<file path="config.mk">
export PLATFORM = ihp-sg13g2
export DESIGN_NAME = booth_radix4_mac_pipe
export DESIGN_NICKNAME = d
export VERILOG_FILES = /design/src/rtl/booth_pkg.sv /design/src/rtl/booth_radix4_pp_enc.sv /design/src/rtl/booth_radix4_mac_pipe.sv
export SDC_FILE = /design/constraint.sdc
export NUM_CORES = 1
export LEC_CHECK = 0
export ABC_CLOCK_PERIOD_IN_PS = 4800
export CORE_MARGIN = 24
export CORE_UTILIZATION = 45
export DETAILED_ROUTE_END_ITERATION = 8
export DONT_BUFFER_PORTS = 1
export PLACE_DENSITY = 0.6
export RECOVER_POWER = 25
export SYNTH_ARGS = -nofsm -noshare
export SYNTH_HDL_FRONTEND = slang
export SYNTH_SLANG_ARGS = --single-unit
</file>
<file path="constraint.sdc">
create_clock -name clk -period 4.8 [get_ports clk]
set_input_delay 0.24 -clock clk [delete_from_list [all_inputs] [get_ports clk]]
set_output_delay 0.24 -clock clk [all_outputs]
set_load 0.005 [all_outputs]
</file>
<file path="src/rtl/booth_pkg.sv">
// Shared definitions for the radix-4 Booth MAC: digit encoding, partial-product
// count, saturation limits and the sign-extension-prevention constant.
package booth_pkg;

  typedef enum logic [2:0] {
    BD_ZERO = 3'd0,
    BD_P1   = 3'd1,
    BD_P2   = 3'd2,
    BD_M1   = 3'd3,
    BD_M2   = 3'd4
  } booth_digit_e;

  function automatic int pp_count(input int data_w);
    return data_w / 2;
  endfunction

  function automatic booth_digit_e booth_decode(input logic [2:0] win);
    case (win)
      3'b001, 3'b010: return BD_P1;
      3'b011:         return BD_P2;
      3'b100:         return BD_M2;
      3'b101, 3'b110: return BD_M1;
      default:        return BD_ZERO;
    endcase
  endfunction

  function automatic logic [127:0] sat_max(input int acc_w);
    return (128'd1 << (acc_w - 1)) - 128'd1;
  endfunction

  function automatic logic [127:0] sat_min(input int acc_w);
    return ~sat_max(acc_w);
  endfunction

  // Each row carries its sign as an inverted extend bit worth +2^DATA_W;
  // this constant removes that bias from every row (the "leading 1s").
  function automatic logic [127:0] ext_const(input int data_w);
    logic [127:0] c;
    c = '0;
    for (int i = 0; i < data_w / 2; i++) begin
      c = c + (128'd1 << (data_w + 2 * i));
    end
    return ~c + 128'd1;
  endfunction

endpackage

</file>
<file path="src/rtl/booth_radix4_pp_enc.sv">
// One radix-4 Booth partial-product encoder: selects 0, +-A or +-2A from a
// 3-bit multiplier window, returning the one's-complemented row plus negate bit.
module booth_radix4_pp_enc
  import booth_pkg::*;
#(
  parameter int DATA_W = 8
) (
  input  logic        [2:0]        i_win,
  input  logic signed [DATA_W-1:0] i_data,
  output logic        [DATA_W:0]   o_pp,
  output logic                     o_ext,
  output logic                     o_neg
);

  booth_digit_e      w_digit;
  logic [DATA_W:0]   w_mag;

  always_comb begin
    w_digit = booth_decode(i_win);
    w_mag   = '0;
    case (w_digit)
      BD_P1, BD_M1: w_mag = {i_data[DATA_W-1], i_data};
      BD_P2, BD_M2: w_mag = {i_data, 1'b0};
      default:      w_mag = '0;
    endcase
  end

  // Negation is ~x here plus o_neg added at the row LSB in the adder tree.
  assign o_neg = (w_digit == BD_M1) || (w_digit == BD_M2);
  assign o_pp  = w_mag ^ {(DATA_W + 1){o_neg}};
  assign o_ext = ~o_pp[DATA_W];

endmodule

</file>
<file path="src/rtl/booth_radix4_mac_pipe.sv">
// Three-stage signed Booth radix-4 multiply-accumulate: S1 encode, S2 adder
// tree, S3 accumulate with optional saturation and sticky overflow.
module booth_radix4_mac_pipe
  import booth_pkg::*;
#(
  parameter int DATA_W = 8,
  parameter int ACC_W  = 24,
  parameter bit SAT    = 1'b1
) (
  input  logic                     clk,
  input  logic                     rst_n,
  input  logic                     en_i,
  input  logic                     valid_i,
  input  logic signed [DATA_W-1:0] data_i,
  input  logic signed [DATA_W-1:0] w_i,
  input  logic                     acc_i,
  output logic                     valid_o,
  output logic signed [ACC_W-1:0]  res_o,
  output logic                     ovf_o
);

  localparam int PP_N   = pp_count(DATA_W);
  localparam int PROD_W = 2 * DATA_W;
  localparam int ROWS   = PP_N + 2;
  localparam int LEAVES = 1 << $clog2(ROWS);
  localparam logic [PROD_W-1:0] EXT_CONST = PROD_W'(ext_const(DATA_W));
  localparam logic [ACC_W-1:0]  SAT_MAX   = ACC_W'(sat_max(ACC_W));
  localparam logic [ACC_W-1:0]  SAT_MIN   = ACC_W'(sat_min(ACC_W));

  logic [DATA_W:0] w_win_ext;
  logic [DATA_W:0] w_pp [PP_N];
  logic            w_ext [PP_N];
  logic            w_neg [PP_N];
  logic [PP_N-1:0] w_pp_msb_unused;

  // S1 row = {extend bit, low DATA_W bits of pp}; the pp MSB is folded into ext.
  logic [DATA_W:0] r_row1 [PP_N];
  logic            r_neg1 [PP_N];
  logic            r_v1;
  logic            r_acc1;

  assign w_win_ext = {w_i, 1'b0};

  genvar gi;
  generate
    for (gi = 0; gi < PP_N; gi++) begin : g_enc
      booth_radix4_pp_enc #(.DATA_W(DATA_W)) u_enc (
        .i_win  (w_win_ext[2*gi+2:2*gi]),
        .i_data (data_i),
        .o_pp   (w_pp[gi]),
        .o_ext  (w_ext[gi]),
        .o_neg  (w_neg[gi])
      );

      assign w_pp_msb_unused[gi] = w_pp[gi][DATA_W];

      always_ff @(posedge clk or negedge rst_n) begin
        if (!rst_n) begin
          r_row1[gi] <= '0;
          r_neg1[gi] <= 1'b0;
        end else if (en_i) begin
          r_row1[gi] <= {w_ext[gi], w_pp[gi][DATA_W-1:0]};
          r_neg1[gi] <= w_neg[gi];
        end
      end
    end
  endgenerate

  always_ff @(posedge clk or negedge rst_n) begin
    if (!rst_n) begin
      r_v1   <= 1'b0;
      r_acc1 <= 1'b0;
    end else if (en_i) begin
      r_v1   <= valid_i;
      r_acc1 <= acc_i;
    end
  end

  // Heap-ordered binary adder tree: leaves are the shifted rows, the packed
  // negate bits and the extension constant; node 0 is the product.
  logic [PROD_W-1:0] w_node [2*LEAVES-1];

  always_comb begin
    for (int k = 0; k < 2 * LEAVES - 1; k++) begin
      w_node[k] = '0;
    end
    for (int i = 0; i < PP_N; i++) begin
      w_node[LEAVES-1+i] = PROD_W'(r_row1[i]) << (2 * i);
      w_node[LEAVES-1+PP_N][2*i] = r_neg1[i];
    end
    w_node[LEAVES+PP_N] = EXT_CONST;
    for (int k = LEAVES - 2; k >= 0; k--) begin
      w_node[k] = w_node[2*k+1] + w_node[2*k+2];
    end
  end

  logic [PROD_W-1:0] r_prod2;
  logic              r_v2;
  logic              r_acc2;

  always_ff @(posedge clk or negedge rst_n) begin
    if (!rst_n) begin
      r_prod2 <= '0;
      r_v2    <= 1'b0;
      r_acc2  <= 1'b0;
    end else if (en_i) begin
      r_prod2 <= w_node[0];
      r_v2    <= r_v1;
      r_acc2  <= r_acc1;
    end
  end

  logic signed [ACC_W-1:0] w_prod_ext;
  logic signed [ACC_W:0]   w_sum;
  logic                    w_ovf;
  logic signed [ACC_W-1:0] w_acc_next;
  logic                    w_ovf_next;

  assign w_prod_ext = ACC_W'($signed(r_prod2));
  assign w_sum      = {res_o[ACC_W-1], res_o} + {w_prod_ext[ACC_W-1], w_prod_ext};
  assign w_ovf      = w_sum[ACC_W] ^ w_sum[ACC_W-1];

  always_comb begin
    w_acc_next = w_prod_ext;
    w_ovf_next = 1'b0;
    if (r_acc2) begin
      w_ovf_next = ovf_o | w_ovf;
      if (w_ovf && SAT) begin
        w_acc_next = w_sum[ACC_W] ? SAT_MIN : SAT_MAX;
      end else begin
        w_acc_next = w_sum[ACC_W-1:0];
      end
    end
  end

  always_ff @(posedge clk or negedge rst_n) begin
    if (!rst_n) begin
      valid_o <= 1'b0;
      res_o   <= '0;
      ovf_o   <= 1'b0;
    end else if (en_i) begin
      valid_o <= r_v2;
      if (r_v2) begin
        res_o <= w_acc_next;
        ovf_o <= w_ovf_next;
      end
    end
  end

endmodule

</file>
# Yosys cells after proc, flatten, opt, wreduce, memory -nomap -nowiden
# Index checks and enable logic that the tools add are counted.
dict set report word_totals {
  rom_bits 0
  latch_bits 0
  mem_bits_rw 0
  word_cells 100
  regBits 86
  n_memories 0
  in_bits 21
}
dict set report classes {
  n_shift 0
  bitwise_logic 10
  n_mul 0
  div 0
  magnitude_cmp 0
  n_addsub 6
  reduce_logical 19
  n_eq_ne 37
  muxes 12
}
# op count
set ops {}
lappend ops {{2-to-1 mux 24 bit} 3}
lappend ops {{one-hot mux 9 bit (2 select lines)} 4}
lappend ops {{equality test 3 x 2 -> 1 bit, second input constant} 14}
lappend ops {{equality test 3 bit, second input constant} 13}
lappend ops {{one-hot mux 3 bit (4 select lines)} 3}
lappend ops {{bitwise XOR 9 bit} 4}
lappend ops {{OR reduction 2 bit} 14}
lappend ops {{adder 24 x 16 -> 25 bit} 1}
lappend ops {{equality test 3 x 1 -> 1 bit, second input constant} 7}
lappend ops {{adder 12 x 16 -> 16 bit} 1}
lappend ops {{adder 13 x 15 -> 16 bit} 1}
lappend ops {{adder 16 bit} 1}
lappend ops {{adder 7 x 16 -> 16 bit, second input constant} 1}
lappend ops {{adder 9 x 11 -> 12 bit} 1}
lappend ops {{one-hot mux 3 bit (3 select lines)} 1}
lappend ops {{equality test 2 bit, second input constant} 2}
lappend ops {{logical OR 1 bit} 4}
lappend ops {{NOT 1 bit} 4}
lappend ops {{equality test 2 x 1 -> 1 bit, second input constant} 1}
lappend ops {{AND reduction 2 bit} 1}
lappend ops {{2-to-1 mux 1 bit} 1}
lappend ops {{OR 1 bit} 1}
lappend ops {{bitwise XOR 1 bit} 1}

# Longest topological paths before layout
# Gate-level depths: netlist of the first run.
dict set report logic_depth {
  ltp_word 8
  depth_mapped 16
}

# By module
# Synthesis of the first run repeated with hierarchy kept, for this count alone.
dict set report hier_totals {
  cells_unflattened 943
  hier_area_um2 13178.0
}
# module n_inst area_each_um2 cells_each
set by_module_without_submodules {}
lappend by_module_without_submodules {booth_radix4_mac_pipe 1 10914.7 739}
lappend by_module_without_submodules {booth_radix4_pp_enc 4 565.8 51}

# Worst setup path before layout of the first run
# No wires, ideal clock.
dict set report synth_path {
  path_kind {reg2reg}
  start {register r_row1[12] in the netlist's numbering}
  end {register r_prod2[13]}
  stages_incl_launch_ff 13
  n_path_buf 1
  setup_time_ns 0.130
  path_slack_ns 2.865
  period_less_slack_ns 1.935
  arrival_time_ns 1.806
  t_required_ns 4.670
  path_cell_list {dfrbpq_1 xnor2_1 mux2_1 nor4_2 xnor2_1 nand3_1 and2_1 a21o_1 a21o_2 buf_8 and3_1 or4_1 o21ai_1}
}
dict set report synth_between {
  elab_chain_cells 3
}
# item line
set synth_lines {}
lappend synth_lines {{start, declared} booth_radix4_mac_pipe.sv:37} ;# logic [DATA_W:0] r_row1 [PP_N];
lappend synth_lines {{start signal, assigned by index} booth_radix4_mac_pipe.sv:62} ;# r_row1[gi] <= {w_ext[gi], w_pp[gi][DATA_W-1:0]};
lappend synth_lines {{adder 13 x 15 -> 16 bit} booth_radix4_mac_pipe.sv:93} ;# w_node[k] = w_node[2*k+1] + w_node[2*k+2];
lappend synth_lines {{adder 12 x 16 -> 16 bit} booth_radix4_mac_pipe.sv:93}
lappend synth_lines {{adder 16 bit} booth_radix4_mac_pipe.sv:93}
lappend synth_lines {{end signal, assigned} booth_radix4_mac_pipe.sv:107} ;# r_prod2 <= w_node[0];
lappend synth_lines {{end, declared} booth_radix4_mac_pipe.sv:97} ;# logic [PROD_W-1:0] r_prod2;
# No other way between the ends.
# A chain may end at the register's enable or synchronous reset.

# Worst setup path in the final report of the first run
dict set report layout_path {
  start {register res_o[1]}
  end {register res_o[2]}
}
dict set report layout_between {
  elab_chain_cells 4
}
# item line
set layout_lines {}
lappend layout_lines {{start, declared} booth_radix4_mac_pipe.sv:18} ;# output logic signed [ACC_W-1:0] res_o,
lappend layout_lines {{start signal, assigned} booth_radix4_mac_pipe.sv:144} ;# res_o <= w_acc_next;
lappend layout_lines {{adder 24 x 16 -> 25 bit *} booth_radix4_mac_pipe.sv:120} ;# assign w_sum = {res_o[ACC_W-1], res_o} + {w_prod_ext[ACC_W-1], w_prod_ext};
lappend layout_lines {{2-to-1 mux 24 bit / bitwise XOR 1 bit (equally long branches)} {booth_radix4_mac_pipe.sv:129, booth_radix4_mac_pipe.sv:121}}
lappend layout_lines {{2-to-1 mux 24 bit *} booth_radix4_mac_pipe.sv:128} ;# if (w_ovf && SAT) begin
lappend layout_lines {{2-to-1 mux 24 bit *} booth_radix4_mac_pipe.sv:126} ;# if (r_acc2) begin
# Mark *: on every way between the ends. The rest lies on a longest branch, timed or not.

==> key figures, run 1 <==
Run status
  – Run status: complete, but fails checks
  – Failing checks: fanout limit

Clock network
  – Clock-pin slew of the registers on the worst-case setup and hold paths: approximately 0.03 ns
  – Max H-tree Level: 4
  – CTS Sinks: between 80 and 90
  – Clk Latency, worst-skew pair: ~0.30 ns
  – CTS buffer count: 17
  – Cts hold-fix bufs: 0
  – CTS tree: built
  – Post-CTS sizing: 0
  – Clock Tree Root: buf_8
  – Deepest clock path buffer count: 2
  – Post-CTS setup buffers: 0

Detailed routing
  – DR WL/cell: ~26 µm
  – Drt pass-1 iters: 5
  – DR DRC count: 0
  – WL Metal2: 11900 µm
  – Wirelength, routed: roughly 23000 µm
  – Initial drt markers: ~390
  – DR vias/cell: 6.82
  – Metal4 wirelength from detailed routing: 607 µm
  – DR WL Metal3: 10300 µm
  – Post-DRT Antenna Nets: 0
  – Vias after detailed routing: 5872

Run
  – Max-cap violations: 0

Die
  – Die Span X: approximately 210 µm
  – Die area: ~46000 µm²
  – Core ar.: around 27000 µm²
  – Initial Util: 0.463
  – Die outline height: 215 µm
  – # IOs: between 40 and 50
  – Well Taps: 0
  – Row count: 43

STA
  – Final Hold Vio Count: 0
  – Worst setup margin: approximately 2.1 ns
  – RSZ-0062 raised after global routing: no
  – Crit path time final: between 2 and 3 ns
  – Worst slew pin tran: slightly above 0.4 ns
  – Setup Viol. Count Final: 0
  – Max-fanout violation count: 1
  – Hold Worst Slack: about 0.031 ns
  – Maximum clock frequency: around 360 MHz
  – Slew Limit Fails: 0
  – Relative slew slack: 0.837
  – Setup TNS Final: 0 ns
  – Final setup skew: roughly 0.0063 ns
  – Period utilization: 0.572

Critical path
  – Kind of critical path: reg -> reg
  – Reg-to-reg endpoint: res_o[2]$_DFFE_PN0P_
  – CP Launch Point: res_o[1]$_DFFE_PN0P_
  – Worst Path Arrival: 2.93 ns
  – Setup crit start kind: flip-flop
  – Critical Path RT: between 4 and 5 ns
  – Critical-path maximum fanout: 8
  – Reg2reg path depth: 15
  – CP Capture Type: flip-flop
  – Reg-to-reg startpoint: res_o[1]$_DFFE_PN0P_
  – Reg2Reg Setup Slack: 2.05 ns
  – Worst Setup EP: res_o[2]$_DFFE_PN0P_

Global routing
  – All-Layer GR Usage: 0.0670
  – Gr ovfl total: 0
  – Initial antenna violation count: 0
  – First-pass GRT wire length: ~36000 µm
  – Largest net degree at the start of global routing: 89
  – Vias in the first global route: 5801

Synth
  – Syn Area/Cell: 14.0 µm²
  – Ys flop type: dfrbpq_1
  – Seq cells post-synth: 86
  – Synthesized area: 12500 µm²
  – Top-count cell post-synth: o21ai_1
  – Yosys Warn Count: 1
  – Top post-synthesis cells by count: o21ai_1 (110), dfrbpq_1 (86), nand2_1 (76)
  – Syn Nets: 914
  – Mapped Cells: slightly below 900
  – Distinct cells, synth: 37
  – Post-synth top area cell: dfrbpq_1
  – Register area share after synthesis: 0.336
  – Synth top area share: 0.336
  – Top post-synthesis cells by area: dfrbpq_1 (34%), o21ai_1 (8.0%), xnor2_1 (7.6%)

Place
  – Count of buffers from port buffering: 0
  – Pre-CTS setup slack: 2.10 ns
  – Placer congestion estimate: slightly below 0.5
  – Placed Instances: around 830
  – HPWL after detailed placement: between 15000 and 20000 µm
  – Placed Area: roughly 12000 µm²

Power and ir drop
  – Power per cell area: between 200 and 300 nW/µm²
  – Peak VDD IR: between 3 and 4 mV
  – Leakage: around 960 nW
  – Pwr Total: between 3 and 4 mW

Cells and area
  – Post-Layout Cell Count: 861
  – P&R area growth vs syn: 1.42%
  – Design Area, Final: approximately 13000 µm²
  – Ant diodes: 0
  – Total Nets Final: 874
  – Share of layout cells above drive strength 1: 0.0383
  – Final Util: 0.470

Min path
  – Hold crit path type: in -> reg
-- cell type report --
type / instances / area [µm²]
Inverter: 36 / 201
Fill cell: 1617 / 14400
Multi-Input combinational cell: 691 / 7340
Clock inverter: 10 / 54.4
Clock buffer: 17 / 749
Sequential cell: 86 / 4210
Timing Repair Buffer: 21 / 152
-- how the worst min path moves through the flow --
stage                            start                      end  cells past startpoint
floorplan           r_acc1$_DFFE_PN0P_       r_acc2$_DFFE_PN0P_                      2
detailed placement   ovf_o$_DFFE_PN0P_        ovf_o$_DFFE_PN0P_                      2
global route                     acc_i       r_acc1$_DFFE_PN0P_                      1
CTS                              acc_i       r_acc1$_DFFE_PN0P_                      1
finish                            en_i  r_prod2[13]$_DFFE_PN0P_                      1
global placement     ovf_o$_DFFE_PN0P_        ovf_o$_DFFE_PN0P_                      2
-- registers in the layout, indices dropped and copies added (netlist names) --
| register | flops |
|---|---|
| r_row1 | 36 |
| res_o | 24 |
| r_prod2 | 16 |
| r_neg1 | 4 |
| ovf_o | 1 |
| r_acc1 | 1 |
| r_acc2 | 1 |
| r_v1 | 1 |
| r_v2 | 1 |
| valid_o | 1 |
-- critical path: stages (launching register included) --
cell,delay [ns]
dfrbpq_1,0.25
a22oi_1,0.15
nor4_2,0.07
o21ai_1,0.13
nand4_1,0.29
nand3_1,0.14
a21oi_2,0.13
a221oi_1,0.38
and2_1,0.21
buf_1,0.16
buf_1,0.20
buf_1,0.18
nor3_1,0.07
or2_1,0.11
a22oi_1,0.09
o21ai_1,0.07
-- cell families after synthesis --
logic type / Yosys count / synth area share
AND/OR/NAND/NOR: 303 / 0.210
XOR/XNOR: 111 / 0.129
buffers and inverters: 116 / 0.0782
multiplexers: 36 / 0.0523
flip-flops: 86 / 0.336
AO/OA/AOI/OAI: 241 / 0.195
-- layout by cell type, fill, tap and decap left out, types with 2 or more instances in the layout --
cell type	n
nand2_1	76
a221oi_1	14
a21oi_1	48
nand3_1	25
nand4_1	5
nor4_2	2
or2_1	18
nand2b_1	17
xnor2_1	66
nor4_1	4
o21ai_1	110
buf_1	21
dfrbpq_1	86
xor2_1	45
a21oi_2	4
nor2_2	2
nor2_1	74
inv_1	45
nand3b_1	6
and2_1	21
a21o_2	3
mux2_1	35
a21o_1	19
buf_16	16
nor2b_1	8
nor3_1	23
nand2_2	2
a22oi_1	43
or4_1	2
or3_1	6
and3_1	10
-- power breakdown --
| part | internal [mW] | switching, mW |
|---|---|---|
| clock | 0.505 | 0.234 |
| combinational | 0.600 | 0.659 |
| sequential | 1.24 | 0.205 |
-- per-layer routing --
metal | part of all wire | GRT usage
Metal2 | 0.52 | 0.167
Metal3 | 0.45 | 0.107
Metal4 | 0.027 | 0
Metal5 | 0.000044 | 0
No activity file was read; power rests on OpenSTA's default activity.
==> run 2, diff against run 1 <==
Settings changed: ABC_CLOCK_PERIOD_IN_PS 4800 to 2400, PLACE_DENSITY 0.6 to 0.62.
Clock period 4.8 ns to 2.4 ns, I/O delays scaled along.
==> key figures, run 2 (synthesis gave the netlist of run 1 again) <==
Run status
  – Run status: complete, but fails checks (unchanged)
  – Failing checks: hold timing, fanout limit (was fanout limit)

Critical path
  – Reg2Reg Setup Slack: 0.26 ns (was 2.05 ns)
  – CP Capture Type: flip-flop (unchanged)
  – Worst Path Arrival: 2.32 ns (was 2.93 ns)
  – CP Launch Point: res_o[2]$_DFFE_PN0P_ (was res_o[1]$_DFFE_PN0P_)
  – Setup crit start kind: flip-flop (unchanged)
  – Critical Path RT: 2.58 ns (was 4.98 ns)
  – Reg-to-reg startpoint: res_o[2]$_DFFE_PN0P_ (was res_o[1]$_DFFE_PN0P_)
  – Critical-path maximum fanout: 8 (unchanged)
  – Kind of critical path: reg -> reg (unchanged)

Detailed routing
  – Initial drt markers: 285 (was 386)
  – Vias after detailed routing: 5947 (was 5872)
  – Post-DRT Antenna Nets: 0 (unchanged)
  – DR WL/cell: 26.7 µm (was 26.4 µm)
  – Drt pass-1 iters: 4 (was 5)
  – DR DRC count: 0 (unchanged)
  – Wirelength, routed: 23700 µm (was 22700 µm)
  – DR vias/cell: 6.69 (was 6.82)

Min path
  – Hold crit path type: in -> async (was in -> reg)

Cells and area
  – P&R area growth vs syn: 4.59% (was 1.42%)
  – Commonest non-fill, non-tap cell in the layout: o21ai_1 (unchanged)
  – Total Nets Final: 902 (was 874)
  – Ant diodes: 0 (unchanged)
  – Share of layout cells above drive strength 1: 0.0405 (was 0.0383)
  – Fillers: 1630 (was 1617)
  – Largest registers: r_row1 x36, res_o x24, r_prod2 x16 (unchanged)
  – Largest reg by FF count: r_row1 (unchanged)
  – Most frequent cells in the layout: o21ai_1 (110), dfrbpq_1 (86), nand2_1 (76), nor2_1 (74), xnor2_1 (66) (unchanged)
  – Max reg flops: 36 (unchanged)

Clock network
  – CTS buffer count: 17 (unchanged)
  – CTS tree: built (unchanged)
  – Clk Latency, worst-skew pair: 0.30 ns (about the same)
  – Deepest clock path buffer count: 2 (unchanged)
  – Max H-tree Level: 4 (unchanged)
  – CTS Sinks: 86 (unchanged)
  – Clock Tree Root: buf_8 (unchanged)
  – Post-CTS setup buffers: 0 (unchanged)
  – Clock-pin slew of the registers on the worst-case setup and hold paths: 0.03 ns (about the same)

Global routing
  – First-pass GRT wire length: 37000 µm (was 36300 µm)
  – Gr ovfl total: 0 (unchanged)
  – Initial antenna violation count: 1 (was 0)
  – All-Layer GR Usage: 0.0688 (was 0.0670)
  – Vias in the first global route: 5888 (was 5801)
  – Largest net degree at the start of global routing: 61 (was 89)

Power and ir drop
  – Clock power frac: 0.215 (about the same)
  – NetSw: 2.21 mW (was 1.10 mW)
  – Power per cell area: 530 nW/µm² (was 271 nW/µm²)
  – Combinational share of power: 0.368 (was 0.365)
  – Peak VDD IR: 9.76 mV (was 3.35 mV)
  – Sequential power share: 0.417 (was 0.420)
  – Leakage: 940 nW (was 965 nW)
  – Switching share of power: 0.319 (was 0.318)
  – Internal power: 4.73 mW (was 2.35 mW)

STA
  – Maximum clock frequency: 468 MHz (was 364 MHz)
  – Setup TNS Final: 0 ns (unchanged)
  – Period utilization: 0.891 (was 0.572)
  – Crit path time final: 2.14 ns (was 2.75 ns)
  – Hold Worst Slack: -0.0541 ns (was 0.0305 ns)
  – Slew Limit Fails: 0 (unchanged)
  – RSZ-0062 raised after global routing: no (unchanged)
  – Setup Viol. Count Final: 0 (unchanged)
  – Final Hold Vio Count: 102 (was 0)
  – Max-fanout violation count: 1 (unchanged)
  – Final setup skew: 0.00510 ns (was 0.00631 ns)
  – Worst setup margin: 0.261 ns (was 2.05 ns)
  – Relative slew slack: 0.860 (was 0.837)
  – Worst slew pin tran: 0.352 ns (was 0.410 ns)

Die
  – Die Span X: 215 µm (unchanged)
  – # IOs: 47 (unchanged)
  – Initial Util: 0.463 (unchanged)
  – Die area: 46200 µm² (unchanged)
  – Core ar.: 27100 µm² (unchanged)
  – Well Taps: 0 (unchanged)
  – Die outline height: 215 µm (unchanged)
  – Row count: 43 (unchanged)

Place
  – Count of buffers from port buffering: 0 (unchanged)
  – Pre-CTS setup slack: 0.241 ns (was 2.10 ns)
  – HPWL after detailed placement: 16100 µm (was 17000 µm)
  – Placer congestion estimate: 0.479 (was 0.487)

Run
  – Max-cap violations: 0 (unchanged)
## run 2: repair_timing
item                                    CTS  global route
endpoints found under the setup margin    0             0
gates resized for setup                   0             0
hold buffers                             16             0
endpoints found under the hold margin    56             0
## run 2: area by class of cell
class,instances,area [µm²],share of cell area
multi-input combinational,691,7340,0.560
sequential,86,4210,0.321
clock buffer,17,749,0.0572
timing repair buffer,49,550,0.0419
inverter,36,201,0.0154
clock inverter,10,54.4,0.00415
## run 2: through the flow
stage | utilization | area, µm² | power (mW) | hold WS (ns) | instances
finish | 0.484 | 13100 | 6.94 | -0.0541 | 889
CTS | 0.482 | 13100 | 6.97 | 0.000306 | 881
global placement | 0.443 | 12000 | 5.38 | 0.252 | 838
detailed placement | 0.443 | 12000 | 5.41 | 0.250 | 838
global route | 0.484 | 13100 | 7.39 | 0.00389 | 889
floorplan | - | 12500 | 5.12 | 0.217 | 893
## run 2: worst max-delay path, stage by stage (launching register included)
cell	delay [ns]
dfrbpq_1	0.25
a21oi_2	0.10
o21ai_1	0.09
o21ai_1	0.15
nand4_1	0.22
nand3_1	0.12
a21oi_2	0.12
a221oi_1	0.27
and2_1	0.26
buf_8	0.14
buf_8	0.08
o21ai_1	0.07
a22oi_1	0.10
o21ai_1	0.06
## run 2: power groups by stage
stage	clock, mW	sequential [mW]	combinational, mW
6_report	1.49	2.90	2.55
3_5_place_dp	0	2.92	2.48
3_3_place_gp	0	2.92	2.47
4_1_cts	1.52	2.91	2.54
5_1_grt	1.57	2.97	2.85
2_1_floorplan	0	2.66	2.45
## run 2: layer usage
layer / GRT usage / vias to the layer above / wire length (µm)
Metal5: 0 / - / 11
Metal1: - / 3103 / -
Metal3: 0.120 / 114 / 11500
Metal2: 0.160 / 2728 / 11500
Metal4: 0 / 2 / 636
## run 2: worst paths after layout
| check | to | depth (start not counted) |
|---|---|---|
| min | res_o[8]$_DFFE_PN0P_ | 0 |
| max reg2reg | res_o[6]$_DFFE_PN0P_ | 13 |
| max | res_o[6]$_DFFE_PN0P_ | 13 |
| min in group clk | r_row1[23]$_DFFE_PN0P_ | 2 |
| max in group asynchronous | res_o[18]$_DFFE_PN0P_ | 4 |
| min reg2reg | r_acc2$_DFFE_PN0P_ | 2 |
==> run 3, diff against run 2 <==
Settings changed: ABC_CLOCK_PERIOD_IN_PS 2400 to 2200, PLACE_DENSITY 0.62 to 0.59, SYNTH_HIERARCHICAL set to 1.
Clock period 2.4 ns to 2.2 ns, I/O delays scaled along.
==> key figures, run 3 <==
Critical path
  – CP Capture Type: flip-flop (unchanged)
  – Reg-to-reg endpoint: res_o[22]$_DFFE_PN0P_ (was res_o[6]$_DFFE_PN0P_)
  – Setup crit start kind: flip-flop (unchanged)
  – Worst Path Arrival: 2.22 ns (was 2.32 ns)
  – Critical-path cell list: buf_1, a21o_1, a221oi_1, or2_1, a21oi_1, a21oi_1, a221oi_1, buf_2, buf_1, nand2b_1, nor4_1, nor3_1, o21ai_1, nand3_1 (was a21oi_2, o21ai_1, o21ai_1, nand4_1, nand3_1, a21oi_2, a221oi_1, and2_1, buf_8, buf_8, o21ai_1, a22oi_1, o21ai_1)
  – Crit path largest cell delay: 0.20 ns (was 0.27 ns)
  – Reg-to-reg startpoint: r_prod2[5]$_DFFE_PN0P_ (was res_o[2]$_DFFE_PN0P_)
  – Worst Setup EP: res_o[22]$_DFFE_PN0P_ (was res_o[6]$_DFFE_PN0P_)
  – Reg2Reg Setup Slack: 0.15 ns (was 0.26 ns)
  – Critical-path maximum fanout: 8 (unchanged)
  – Kind of critical path: reg -> reg (unchanged)
  – Critical Path RT: 2.37 ns (was 2.58 ns)
  – Reg2reg path depth: 14 (was 13)
  – Slowest CP cell: dfrbpq_1 (was a221oi_1)
  – CP Launch Point: r_prod2[5]$_DFFE_PN0P_ (was res_o[2]$_DFFE_PN0P_)

Cells and area
  – P&R area growth vs syn: 5.65% (was 4.59%)
  – Final Util: 0.489 (was 0.484)
  – Max reg flops: 36 (unchanged)
  – Commonest non-fill, non-tap cell in the layout: o21ai_1 (unchanged)
  – Post-Layout Cell Count: 986 (was 889)
  – Ant diodes: 0 (unchanged)
  – Fillers: 1725 (was 1630)
  – Design Area, Final: 13900 µm² (was 13100 µm²)
  – Largest registers: r_row1 x36, res_o x24, r_prod2 x16 (unchanged)
  – Share of layout cells above drive strength 1: 0.0355 (was 0.0405)
  – Most frequent cells in the layout: o21ai_1 (138), xnor2_1 (93), nor2_1 (90), dfrbpq_1 (84), nand2_1 (76) (was o21ai_1 (110), dfrbpq_1 (86), nand2_1 (76), nor2_1 (74), xnor2_1 (66))
  – Total Nets Final: 999 (was 902)
  – Largest reg by FF count: r_row1 (unchanged)

Power and ir drop
  – Power per cell area: 558 nW/µm² (was 530 nW/µm²)
  – Leakage: 976 nW (was 940 nW)
  – Peak VDD IR: 10.4 mV (was 9.76 mV)

Die
  – Well Taps: 0 (unchanged)
  – Die outline height: 219 µm (was 215 µm)
  – Die area: 47900 µm² (was 46200 µm²)
  – Die Span X: 219 µm (was 215 µm)
  – Core ar.: 28400 µm² (was 27100 µm²)
  – # IOs: 47 (unchanged)
  – Row count: 44 (was 43)
  – Initial Util: 0.462 (was 0.463)

Global routing
  – Vias in the first global route: 6249 (was 5888)
  – Metal3 usage in global routing: 0.118 (was 0.120)
  – Initial antenna violation count: 0 (was 1)
  – First-pass GRT wire length: 38400 µm (was 37000 µm)
  – Metal4 GRT Util: 0 (unchanged)
  – Largest net degree at the start of global routing: 51 (was 61)
  – GR Metal2 Demand/Resource: 0.155 (was 0.160)
  – Gr ovfl total: 0 (unchanged)
  – GR peak layer: Metal2 (unchanged)
  – All-Layer GR Usage: 0.0674 (was 0.0688)

STA
  – Final Hold Vio Count: 77 (was 102)
  – Hold Worst Slack: -0.0683 ns (was -0.0541 ns)
  – Setup Viol. Count Final: 0 (unchanged)
  – Slew Limit Fails: 0 (unchanged)
  – Crit path time final: 2.05 ns (was 2.14 ns)
  – Maximum clock frequency: 488 MHz (was 468 MHz)
  – Relative slew slack: 0.864 (was 0.860)
  – Worst slew pin tran: 0.342 ns (was 0.352 ns)
  – Period utilization: 0.932 (was 0.891)
  – Max-fanout violation count: 1 (unchanged)
  – Final setup skew: 0.00254 ns (was 0.00510 ns)

Run
  – Max-cap violations: 0 (unchanged)

Place
  – Placer congestion estimate: 0.489 (was 0.479)
  – Count of buffers from port buffering: 0 (unchanged)
  – HPWL after detailed placement: 17000 µm (was 16100 µm)
  – Placed Area: 12700 µm² (was 12000 µm²)
  – Placed Instances: 925 (was 838)

Detailed routing
  – Wirelength, routed: 24900 µm (was 23700 µm)
  – Vias after detailed routing: 6477 (was 5947)
  – Post-DRT Antenna Nets: 0 (unchanged)
  – Initial drt markers: 302 (was 285)
  – DR vias/cell: 6.57 (was 6.69)
  – DR WL/cell: 25.3 µm (was 26.7 µm)
  – DR DRC count: 0 (unchanged)
  – Drt pass-1 iters: 4 (unchanged)
  – WL Metal2: 12400 µm (was 11500 µm)
  – Metal4 wirelength from detailed routing: 637 µm (was 636 µm)
  – DR WL Metal3: 11800 µm (was 11500 µm)

Run status
  – Failing checks: hold timing, fanout limit (unchanged)
  – Run status: complete, but fails checks (unchanged)

Min path
  – Hold crit path type: in -> async (unchanged)

Clock network
  – CTS tree: built (unchanged)
  – Clock Tree Root: buf_8 (unchanged)
  – Clock-pin slew of the registers on the worst-case setup and hold paths: 0.03 ns (about the same)
  – CTS buffer count: 17 (unchanged)
  – Clk Latency, worst-skew pair: 0.30 ns (about the same)
  – Max H-tree Level: 4 (unchanged)
  – CTS Sinks: 86 (unchanged)
  – Deepest clock path buffer count: 2 (unchanged)

Synth
  – Syn Area/Cell: 14.0 µm² (about the same)
  – Mapped Cells: 939 (was 893)
  – Synthesized area: 13100 µm² (was 12500 µm²)
  – Syn Nets: 960 (was 914)
  – Yosys Warn Count: 7 (was 1)
[run 3: per-layer routing]
layer / vias up / share of wire
Metal2: 2943 / 0.50
Metal1: 3408 / -
Metal3: 126 / 0.47
Metal5: - / 0
Metal4: 0 / 0.026
[run 3: repair_timing]
item                                    4_1_cts  5_1_grt
hold endpoints to repair                     54        3
setup buffers                                 0        9
resized for setup                             0        3
endpoints found under the setup margin        0       21
hold buffers                                 11        2
[run 3: worst min path at each step]
stage               startpoint                     end  cells past startpoint
floorplan                rst_n       ovf_o$_DFFE_PN0P_                      0
global placement       valid_i        r_v1$_DFFE_PN0P_                      1
detailed placement     valid_i        r_v1$_DFFE_PN0P_                      1
CTS                      rst_n   r_row1[7]$_DFFE_PN0P_                      0
global route             rst_n  r_prod2[9]$_DFFE_PN0P_                      0
finish                   rst_n  r_prod2[9]$_DFFE_PN0P_                      0
[run 3: cell type report]
class / instances / area, µm² / area share
multi-input combinational: 769 / 8020 / 0.578
sequential: 86 / 4220 / 0.304
clock buffer: 17 / 749 / 0.0540
timing repair buffer: 80 / 713 / 0.0514
inverter: 23 / 125 / 0.00902
clock inverter: 10 / 54.4 / 0.00392
tie: 1 / 7.26 / 0.000523
[run 3: report_power, final]
part           switching, mW  total, mW  internal, mW
Clock                  0.526       1.63          1.10
Sequential             0.372       3.10          2.73
Combinational           1.61       3.02          1.40
Total                   2.51       7.75          5.24
[run 3: metrics by stage]
step | TNS (ns) | hold WS (ns) | total power [mW] | worst slack [ns]
3_3_place_gp | 0 | 0.241 | 6.03 | 0.133
3_5_place_dp | 0 | 0.242 | 6.05 | 0.0831
6_report | 0 | -0.0683 | 7.75 | 0.150
4_1_cts | 0 | 0.00000784 | 7.74 | 0.0725
5_1_grt | -0.0161 | 0.00429 | 8.26 | -0.0161
2_1_floorplan | 0 | 0.207 | 5.60 | 0.315
[run 3: worst max-delay path: cells and delay by family, from the launching register on]
kind                   cells  cell delay (ns)
AO/OA/AOI/OAI              6             0.69
buffers and inverters      3             0.37
AND/OR/NAND/NOR            5             0.67
flip-flops                 1             0.20
